===== config.mk =====
export PLATFORM = asap7
export DESIGN_NAME = alu_module
export DESIGN_NICKNAME = d
export VERILOG_FILES = /design/src/rtl/alu_module.sv
export SDC_FILE = /design/constraint.sdc
export NUM_CORES = 1
export LEC_CHECK = 0
export BUFFER_PORTS_ARGS = -buffer_cell BUFx4_ASAP7_75t_R
export CAP_MARGIN = 20
export CORE_UTILIZATION = 40
export CORNER = BC
export CTS_CLUSTER_DIAMETER = 25
export DETAILED_ROUTE_END_ITERATION = 10
export PLACE_DENSITY = 0.66
export SYNTH_ARGS = -nofsm -noshare
export SYNTH_HDL_FRONTEND = slang
export SYNTH_SLANG_ARGS = --single-unit

===== constraint.sdc =====
# times in ps, capacitances in fF
create_clock -name clk -period 280 [get_ports clk]
set_clock_uncertainty 5 [all_clocks]
set_input_delay 28 -clock clk [delete_from_list [all_inputs] [get_ports clk]]
set_output_delay 28 -clock clk [all_outputs]
set_load 2 [all_outputs]

===== src/rtl/alu_module.sv =====
// Registered two-operand ALU (AND/OR/ADD/SUB) with a (word_length+1)-bit result and zero flag.
// The result MSB carries the add carry-out or the subtract borrow.
module alu_module #(
  parameter int word_length = 8
) (
  input  logic                   clk,
  input  logic                   rst,
  input  logic [word_length-1:0] A,
  input  logic [word_length-1:0] B,
  input  logic [1:0]             ALU_control,
  output logic [word_length:0]   C,
  output logic                   zero_flag
);

  typedef enum logic [1:0] {
    OP_AND = 2'b00,
    OP_OR  = 2'b01,
    OP_ADD = 2'b10,
    OP_SUB = 2'b11
  } alu_op_e;

  logic [word_length:0] c_next;

  always_comb begin
    // NOTE: default assignment first so no path through the case leaves c_next unassigned (no latch).
    c_next = '0;
    case (alu_op_e'(ALU_control))
      OP_OR:   c_next = {1'b0, A | B};
      OP_ADD:  c_next = {1'b0, A} + {1'b0, B};
      // Zero-extended subtract wraps mod 2^(N+1), so the MSB is set exactly when A < B.
      OP_SUB:  c_next = {1'b0, A} - {1'b0, B};
      default: c_next = {1'b0, A & B};
    endcase
  end

  always_ff @(posedge clk or posedge rst) begin
    // NOTE: non-blocking assignments for all registered state so every flop samples pre-edge values.
    if (rst) begin
      C         <= '0;
      zero_flag <= 1'b1;
    end else begin
      C         <= c_next;
      zero_flag <= (c_next == '0);
    end
  end

endmodule


==> impl_results.md, run 1 <==
* Status: finished clean
* FILL cells at 217
* Final HPWL from detailed placement at 247 um
* Total global routing overflow at 0
* Max FO, Critical Path at 4
* Leading area contributor after synthesis: DFFASRHQNx1
* Area contributors post-synth: DFFASRHQNx1 (24%), XNOR2x2 (10%), AO21x1 (10%), OA211x2 (5.9%), AND2x2 (5.6%)
* Iteration-0 DRC Markers at 37
* Clk buf depth at 2
* CTS tree: built
* CTS Sinks at 10
* Pleak at 13.1 nW
* Die X at 8.26 um
* Finished layout cell area at 21.4 um2
* Ports at 30
* Vias/cell at 5.43
* # setup viols final at 0
* Pwr Density at 10300 nW/um2
* Cts hold-fix bufs at 0
* M4 WL at approximately 23 um
* Clk slew on worst S/H paths at 12 ps
* Crit path cell chain: BUFx4f > NAND2x2 > AND2x2 > XNOR2x2 > FAx1 > INVx1 > OR2x2 > AO31x2 > OA211x2 > OA22x2 > OR3x1 > AO31x2 > OR4x1 > AOI211x1
* CTS Buf Count at 3
* Post-route ant nets at 0
* Syn Area/Cell at 0.124 um2
* N_diodes at 0
* Worst stage delay on the critical path at 27 ps
* Worst slew pin tran at slightly below 60 ps
* Core Util, Final at 58.1%
* Mapped Cells at 127
* Gpl congestion at 0.457
* H-Tree Depth at 1
* IO Port Bufs at 29
* Share of cells above drive strength 1 at 53.1%
* Die Ht at 8.26 um
* Maximum vdd ir drop at between 2000 and 2500 uV
* HP Class: primary input to async pin
* Die area at around 68 um2
* Crit path DAT at 283 ps
* Ys Warns at 1
* Distinct cells, synth at 28
* Rel. slew slack at ~82%
* Gr usage total at 5.22%
* Period utilisation layout at between 90% and 100%
* Hold Vio Cnt, Final at 0
* Routed length on M2 at roughly 100 um
* # Max-Cap Violations at 0
* Pre-antenna DRT Iters at 4
* Nets at 201
* WL M3 at about 130 um
* Setup crit start kind: primary input
* Drt total wl at 271 um
* Post-Syn Area at 15.7 um2
* Initial Utilization at 42.5%
* Maximum clock rate at between 3 and 4 GHz
* Worst Path Buf+Inv at 2
* Synth top area share at 24.2%
* Core Region at 36.9 um2
* # DRC at 0
* Synthesized flop and latch total at 10
* Final min period at 274 ps
* Row count at 22
* Slowest cell on crit path: OR4x1
* Most frequent CP cell: AO31x2
* Critical Path Sink Type: flop
* Area grow syn2layout at 36.5%
* Post-DR wirelength/cell at 1.23 um
* Seq/Total Area, Yosys at roughly 24%
* Required time worst endpoint at 289 ps
* First-pass GRT wire length at 462 um
* Vias at 1200
* Largest net degree at the start of global routing at 16
* Worst setup path class: primary input to flop
* Vias in the first global route at 1174
* Root buffer cell: BUFx2
* Slew Viols, Final at 0
* Area post-placement at about 21 um2
* CP top delay family: simple AND/OR/NAND/NOR gates
-- metal layers --
metal / vias to the layer above / track usage, %
M7: - / 0
M2: 618 / 10.8
M3: 51 / 10.5
M4: 14 / 1.72
M6: 0 / 0
M5: 2 / 2.45
M1: 515 / -
-- cell usage in the layout, fill, tap and decap left out --
master	count
INVx1	19
OR4x1	5
AOI211x1	1
OA22x2	1
XOR2x2	1
AO21x2	1
AO21x1	18
NAND2x1	3
OA21x2	4
DFFASRHQNx1	10
AND2x4	1
AO221x1	1
MAJx2	4
BUFx4f	2
BUFx4	27
TIEHIx1	10
NOR2x1	1
OR2x2	6
NAND2x2	1
AND3x1	3
BUFx3	13
BUFx2	3
OR3x1	4
FAx1	2
XNOR2x1	3
AO31x2	2
XNOR2x2	10
AND2x2	10
OAI21x1	2
NAND3x1	1
OA211x2	8
-- worst max path at each step --
stage / end / slack, ps / start / cells after the start
6_report: zero_flag$_DFF_PP1_ / 6 / ALU_control[1] / 14
5_1_grt: zero_flag$_DFF_PP1_ / -0.8 / ALU_control[1] / 13
4_1_cts: zero_flag$_DFF_PP1_ / 2 / ALU_control[0] / 13
3_5_place_dp: zero_flag$_DFF_PP1_ / -27 / ALU_control[0] / 13
3_3_place_gp: zero_flag$_DFF_PP1_ / -26 / ALU_control[0] / 13
2_1_floorplan: zero_flag$_DFF_PP1_ / -7 / ALU_control[0] / 13
-- synth_stat cells --
| library cell | n |
|---|---|
| INVx1 | 19 |
| AO21x1 | 18 |
| AND2x2 | 10 |
| DFFASRHQNx1 | 10 |
| XNOR2x2 | 10 |
| OA211x2 | 8 |
| OR2x2 | 6 |
| OR4x1 | 5 |
| BUFx2 | 4 |
| MAJx2 | 4 |
| OA21x2 | 4 |
| OR3x1 | 4 |
| AND3x1 | 3 |
| NAND2x1 | 3 |
| XNOR2x1 | 3 |
| AO31x2 | 2 |
| FAx1 | 2 |
| OAI21x1 | 2 |
| AND2x4 | 1 |
| AO21x2 | 1 |
| AO221x1 | 1 |
| AOI211x1 | 1 |
| NAND2x2 | 1 |
| NAND3x1 | 1 |
| NOR2x1 | 1 |
| OA22x2 | 1 |
| TIEHIx1 | 1 |
| XOR2x2 | 1 |
-- repair_timing --
item | 4_1_cts | 5_1_grt
setup buffers | 0 | 2
endpoints found under the setup margin | 0 | 1
gates resized for setup | 0 | 2
-- state kept, by name, indices dropped and copies added (netlist names) --
name / flops
C: 9
zero_flag: 1
-- area by class of cell --
type                    instances  area [um2]  area share [%]
clock buffers                   3       0.219            1.02
well taps                      44        1.28            5.99
tie cells                      10       0.437            2.04
inverters                      19       0.831            3.88
repair buffers                 42        4.13            19.3
flip-flops and latches         10        3.79            17.7
multi-input cells              93        10.7            50.1
-- metrics by stage --
| step | hold slack (ps) | setup slack, ps | TNS (ps) | std cells | total power [mW] |
|---|---|---|---|---|---|
| 2_1_floorplan | 21.5 | -7.19 | -14.0 | 136 | 0.151 |
| 3_3_place_gp | 40.9 | -26.1 | -47.8 | 216 | 0.190 |
| 3_5_place_dp | 41.3 | -27.0 | -50.3 | 216 | 0.192 |
| 4_1_cts | 11.7 | 2.21 | 0 | 219 | 0.221 |
| 5_1_grt | 12.4 | -0.764 | -0.764 | 221 | 0.230 |
| 6_report | 11.5 | 5.84 | 0 | 221 | 0.221 |
-- cell families after synthesis --
group	after synthesis	share of synthesized area, %
compound gates	38	26.7
buf+inv	23	7.16
other cells	1	0.279
fa+ha+maj	6	5.95
xor+xnor	14	14.6
simple gates	35	21.2
flops	10	24.2
-- report_power, final --
group	internal (mW)	switching (mW)	total (mW)	leakage [nW]
Clock	0.0144	0.0157	0.0300	0.130
Combinational	0.0795	0.0557	0.135	11.8
Sequential	0.0539	0.00226	0.0562	1.15
(Power assumes the default switching activity.)
==> run 2: changes to the inputs <==
- RECOVER_POWER: unset -> 100
==> impl_results.md, run 2 (synthesis results as in run 1) <==
* Finished Layout Cells at 221 (unchanged)
* Rel. slew slack at 81.9% (unchanged)
* Worst setup path class: primary input to flop (unchanged)
* Period utilisation layout at 97.8% (was 97.9%)
* Crit path DAT at 283 ps (about the same)
* Largest registers: C (9), zero_flag (1) (unchanged)
* Critical Path Sink Type: flop (unchanged)
* Status: finished clean (unchanged)
* Clk buf depth at 2 (unchanged)
* Cts hold-fix bufs at 0 (unchanged)
* H-Tree Depth at 1 (unchanged)
* Drt total wl at 271 um (unchanged)
* Hold Vio Cnt, Final at 0 (unchanged)
* Post-route ant nets at 0 (unchanged)
* Most common cell after layout, fill and taps aside: BUFx4 (unchanged)
* Pwr Density at 10300 nW/um2 (about the same)
* CTS Sinks at 10 (unchanged)
* Nets at 201 (unchanged)
* Core Region at 36.9 um2 (unchanged)
* Pint at 147 uW (was 148 uW)
* Root buffer cell: BUFx2 (unchanged)
* # Max-Cap Violations at 0 (unchanged)
* P_sw at 73.6 uW (about the same)
* Vias in the first global route at 1174 (unchanged)
* Finished layout cell area at 21.4 um2 (about the same)
* Gr usage total at 5.22% (unchanged)
* Final min period at 274 ps (about the same)
* Area grow syn2layout at 36.4% (was 36.5%)
* Vias/cell at 5.43 (unchanged)
* Total global routing overflow at 0 (unchanged)
* Gpl congestion at 0.457 (unchanged)
* Area post-placement at 21.0 um2 (unchanged)
* Commonest non-fill, non-tap cells in the layout: BUFx4 (27), INVx1 (19), AO21x1 (18) (unchanged)
* Initial Utilization at 42.5% (unchanged)
* Post-DR wirelength/cell at 1.23 um (unchanged)
* Max FFs per register at 9 (unchanged)
* Vias at 1200 (unchanged)
* HP Class: primary input to async pin (unchanged)
* IO Port Bufs at 29 (unchanged)
* Sequential power share at 25.4% (about the same)
* N_diodes at 0 (unchanged)
* Share of cells above drive strength 1 at 53.1% (unchanged)
* Design Power at 221 uW (about the same)
* Pre-antenna DRT Iters at 4 (unchanged)
* Register name with the most flops: C (unchanged)
* Pleak at 13.1 nW (about the same)
* Ports at 30 (unchanged)
* Maximum vdd ir drop at 2290 uV (about the same)
* Max FO, Critical Path at 4 (unchanged)
* Post-placement cell count at 216 (unchanged)
* Worst slew pin tran at 58.0 ps (unchanged)
* Die Ht at 8.26 um (unchanged)
* CTS Buf Count at 3 (unchanged)
* Die area at 68.3 um2 (unchanged)
* Combinational share of power at 61.0% (was 61.1%)
* Clock network power share at 13.6% (about the same)
* # setup viols final at 0 (unchanged)
* Iteration-0 DRC Markers at 37 (unchanged)
* Largest net degree at the start of global routing at 16 (unchanged)
* Die X at 8.26 um (unchanged)
* First-pass GRT wire length at 462 um (unchanged)
* Clk slew on worst S/H paths at 12 ps (about the same)
* Setup crit start kind: primary input (unchanged)
* Maximum clock rate at 3.65 GHz (about the same)
* Row count at 22 (unchanged)
* Switching power share of the total at 33.3% (about the same)
* # DRC at 0 (unchanged)
* Required time worst endpoint at 289 ps (about the same)
* Slew Viols, Final at 0 (unchanged)
* Final HPWL from detailed placement at 247 um (unchanged)
* CTS tree: built (unchanged)
==> run 2: cell types whose count changed in the layout (fill, tap and decap cells not counted) <==
cell / previous run / this run
BUFx2: 3 / 4
BUFx3: 13 / 12
==> run 2: layout make-up <==
class | count | area (um2)
flip-flops and latches | 10 | 3.79
well taps | 44 | 1.28
fillers | 217 | 15.5
clock buffers | 3 | 0.219
multi-input cells | 93 | 10.7
tie cells | 10 | 0.437
repair buffers | 42 | 4.11
inverters | 19 | 0.831
==> run 2: power by group through the flow <==
stage / Sequential (mW) / Combinational, mW / Clock (mW)
after detailed placement: 0.0572 / 0.135 / 0
after global routing: 0.0565 / 0.141 / 0.0323
after CTS: 0.0563 / 0.135 / 0.0305
after floorplan: 0.0570 / 0.0940 / 0
after global placement: 0.0570 / 0.133 / 0
final: 0.0562 / 0.135 / 0.0300
==> run 2: metrics by stage <==
stage          setup TNS, ps  utilization, %  hold WS, ps  setup WS (ps)
2_1_floorplan          -14.0               -         21.5          -7.19
3_3_place_gp           -47.8            56.9         40.9          -26.1
3_5_place_dp           -50.3            56.9         41.3          -27.0
4_1_cts                    0            57.5         11.7           2.21
5_1_grt               -0.764            58.0         12.4         -0.764
6_report                   0            58.0         11.5           6.13
==> run 2: metal layers <==
layer | global-route usage (%) | wire length, um | vias up
M1 | - | - | 515
M2 | 10.8 | 102 | 618
M3 | 10.5 | 132 | 51
M4 | 1.72 | 23 | 14
M5 | 2.45 | 12 | 2
M6 | 0 | 0 | 0
M7 | 0 | 0 | -
==> run 2: worst max path at each step <==
| stage | cells after the start | slack (ps) | endpoint | start |
|---|---|---|---|---|
| 3_3_place_gp | 13 | -26 | zero_flag$_DFF_PP1_ | ALU_control[0] |
| 5_1_grt | 13 | -0.8 | zero_flag$_DFF_PP1_ | ALU_control[1] |
| 4_1_cts | 13 | 2 | zero_flag$_DFF_PP1_ | ALU_control[0] |
| 2_1_floorplan | 13 | -7 | zero_flag$_DFF_PP1_ | ALU_control[0] |
| 6_report | 14 | 6 | zero_flag$_DFF_PP1_ | ALU_control[1] |
| 3_5_place_dp | 13 | -27 | zero_flag$_DFF_PP1_ | ALU_control[0] |
==> run 2: critical path, cell delays in order <==
cell      delay (ps)
BUFx4f            11
NAND2x2            8
AND2x2            15
XNOR2x2           27
FAx1              17
INVx1             17
OR2x2             20
AO31x2            15
OA211x2           25
OA22x2            22
OR3x1             22
AO31x2            16
OR4x1             27
AOI211x1          10
==> run 2: timing repair <==
item | in CTS | in global routing
setup buffers | 0 | 2
hold endpoints to repair | 0 | 0
setup endpoints to repair | 0 | 1
resized for setup | 0 | 2
==> run 3: changes to the inputs <==
- CORE_ASPECT_RATIO: unset -> 0.9
- REMOVE_ABC_BUFFERS: unset -> 1
==> impl_results.md, run 3 (synthesis results as in run 1) <==
* Status: finished clean (unchanged)
* Period utilisation layout at 97.1% (was 97.8%)
* IO Port Bufs at 29 (unchanged)
* TNS Setup at 0 ps (unchanged)
* Max FO, Critical Path at 4 (unchanged)
* Maximum clock rate at 3.68 GHz (was 3.65 GHz)
* # Max-Cap Violations at 0 (unchanged)
* Post-placement cell count at 214 (was 216)
* Top sig layer: M5
* # setup viols final at 0 (unchanged)
* CTS Sinks at 10 (unchanged)
* Cts hold-fix bufs at 0 (unchanged)
* Clk buf depth at 2 (unchanged)
* Max FFs per register at 9 (unchanged)
* Total global routing overflow at 0 (unchanged)
* Clk slew on worst S/H paths at 14 ps (was 12 ps)
* Commonest non-fill, non-tap cells in the layout: BUFx4 (27), INVx1 (19), AO21x1 (18) (unchanged)
* Gpl congestion at 0.476 (was 0.457)
* Largest registers: C (9), zero_flag (1) (unchanged)
* Hold_ws at 10.5 ps (was 11.5 ps)
* Gr usage total at 5.32% (was 5.22%)
* M4 WL at 21 um (was 23 um)
* Area post-placement at 20.9 um2 (was 21.0 um2)
* Worst slew pin tran at 58.6 ps (was 58.0 ps)
* Crit path DAT at 281 ps (was 283 ps)
* HP Class: primary input to async pin (unchanged)
* Finished Layout Cells at 220 (was 221)
* Core Util, Final at 58.1% (was 58.0%)
* Slowest cell on crit path: XNOR2x2 (was OR4x1)
* Worst stage delay on the critical path at 27 ps (about the same)
* Area grow syn2layout at 37.3% (was 36.4%)
* Most frequent CP cell: AO31x2 (unchanged)
* WL M3 at 131 um (was 132 um)
* Post-route ant nets at 0 (unchanged)
* Final min period at 272 ps (was 274 ps)
* Crit path cell chain: BUFx4f > NAND2x2 > AND2x2 > XNOR2x2 > FAx1 > INVx1 > OR2x2 > AO31x2 > OA211x2 > OA22x2 > OR3x1 > AO31x2 > OR4x1 > AOI211x1 (unchanged)
* Crit. Startpoint: ALU_control[1] (unchanged)
* Worst setup path class: primary input to flop (unchanged)
* Die Ht at 7.94 um (was 8.26 um)
* Initial Utilization at 42.3% (was 42.5%)
* Register name with the most flops: C (unchanged)
* # DRC at 0 (unchanged)
* Largest net degree at the start of global routing at 15 (was 16)
* First-pass GRT wire length at 482 um (was 462 um)
* Critical Path Sink Type: flop (unchanged)
* Pwr Density at 11100 nW/um2 (was 10300 nW/um2)
* Die X at 8.60 um (was 8.26 um)
* Row count at 21 (was 22)
* Pre-antenna DRT Iters at 2 (was 4)
* N_diodes at 0 (unchanged)
* Core Region at 37.0 um2 (was 36.9 um2)
* Nets at 201 (unchanged)
* Pleak at 13.3 nW (was 13.1 nW)
* Rel. slew slack at 81.7% (was 81.9%)
* Required time worst endpoint at 289 ps (about the same)
* H-Tree Depth at 1 (unchanged)
* Share of cells above drive strength 1 at 53.4% (was 53.1%)
* Slew Viols, Final at 0 (unchanged)
* Ports at 30 (unchanged)
* Root buffer cell: BUFx2 (unchanged)
* Finished layout cell area at 21.5 um2 (was 21.4 um2)
* Vias in the first global route at 1217 (was 1174)
* Final HPWL from detailed placement at 248 um (was 247 um)
* Iteration-0 DRC Markers at 59 (was 37)
* Vias/cell at 5.55 (was 5.43)
* Hold Vio Cnt, Final at 0 (unchanged)
* CTS tree: built (unchanged)
* Die area at 68.3 um2 (about the same)
* Worst setup endpoint: zero_flag$_DFF_PP1_ (unchanged)
* CTS Buf Count at 3 (unchanged)
* Maximum vdd ir drop at 2290 uV (about the same)
* Setup crit start kind: primary input (unchanged)
* Routed length on M2 at 113 um (was 102 um)
* Vias at 1222 (was 1200)
* Post-DR wirelength/cell at 1.27 um (was 1.23 um)
* Drt total wl at 279 um (was 271 um)
* Most common cell after layout, fill and taps aside: BUFx4 (unchanged)
## run 3: changes by cell type in the layout (fill, tap and decap cells not counted)
cell    before  now
BUFx2        4    5
BUFx8        0    1
BUFx4f       2    1
BUFx6f       0    1
BUFx3       12   11
## run 3: worst max-delay path, delay by kind of cell
family	cells	cell delay, ps
AOI/OAI and AO/OA	5	89
buffers and inverters	2	27
and+or+nand+nor	5	91
xor gates and xnor gates	1	27
adders and majority gates	1	17
## run 3: area by class of cell
type                            count  area (um2)
Clock buffer                        4       0.394
Fill cell                         219        15.5
Inverter                           19       0.831
Multi-Input combinational cell     93        10.7
Sequential cell                    10        3.79
Tap cell                           42        1.22
Tie cell                           10       0.437
Timing Repair Buffer               42        4.13
## run 3: worst min-delay path by stage
stage	start	end	cells after the start
floorplan	rst	C[0]$_DFF_PP0_	1
global placement	rst	C[4]$_DFF_PP0_	2
detailed placement	rst	C[5]$_DFF_PP0_	2
CTS	rst	C[4]$_DFF_PP0_	2
global route	rst	C[4]$_DFF_PP0_	2
finish	rst	C[1]$_DFF_PP0_	2
## run 3: layer usage
| layer | vias to the layer above | track usage [%] |
|---|---|---|
| M7 | - | 0 |
| M3 | 47 | 10.8 |
| M6 | 0 | 0 |
| M2 | 645 | 11.5 |
| M4 | 15 | 1.78 |
| M5 | 0 | 1.74 |
| M1 | 515 | - |
## run 3: stage by stage
step	setup WS (ps)	total power, mW
6_report	8.26	0.239
5_1_grt	-0.497	0.247
4_1_cts	0.786	0.239
3_5_place_dp	-32.1	0.192
3_3_place_gp	-30.8	0.191
2_1_floorplan	-13.5	0.148
## run 3: report_power, final
group,switching (mW),internal (mW),leakage (nW),total [mW]
clock,0.0179,0.0303,0.283,0.0482
sequential,0.00227,0.0538,1.15,0.0561
combinational,0.0558,0.0787,11.9,0.135
total,0.0761,0.163,13.3,0.239
## run 3: what timing repair did
item | 4_1_cts | 5_1_grt
resized for setup | 0 | 3
endpoints found under the setup margin | 1 | 2
pin swaps | 8 | 12
setup buffers | 0 | 2
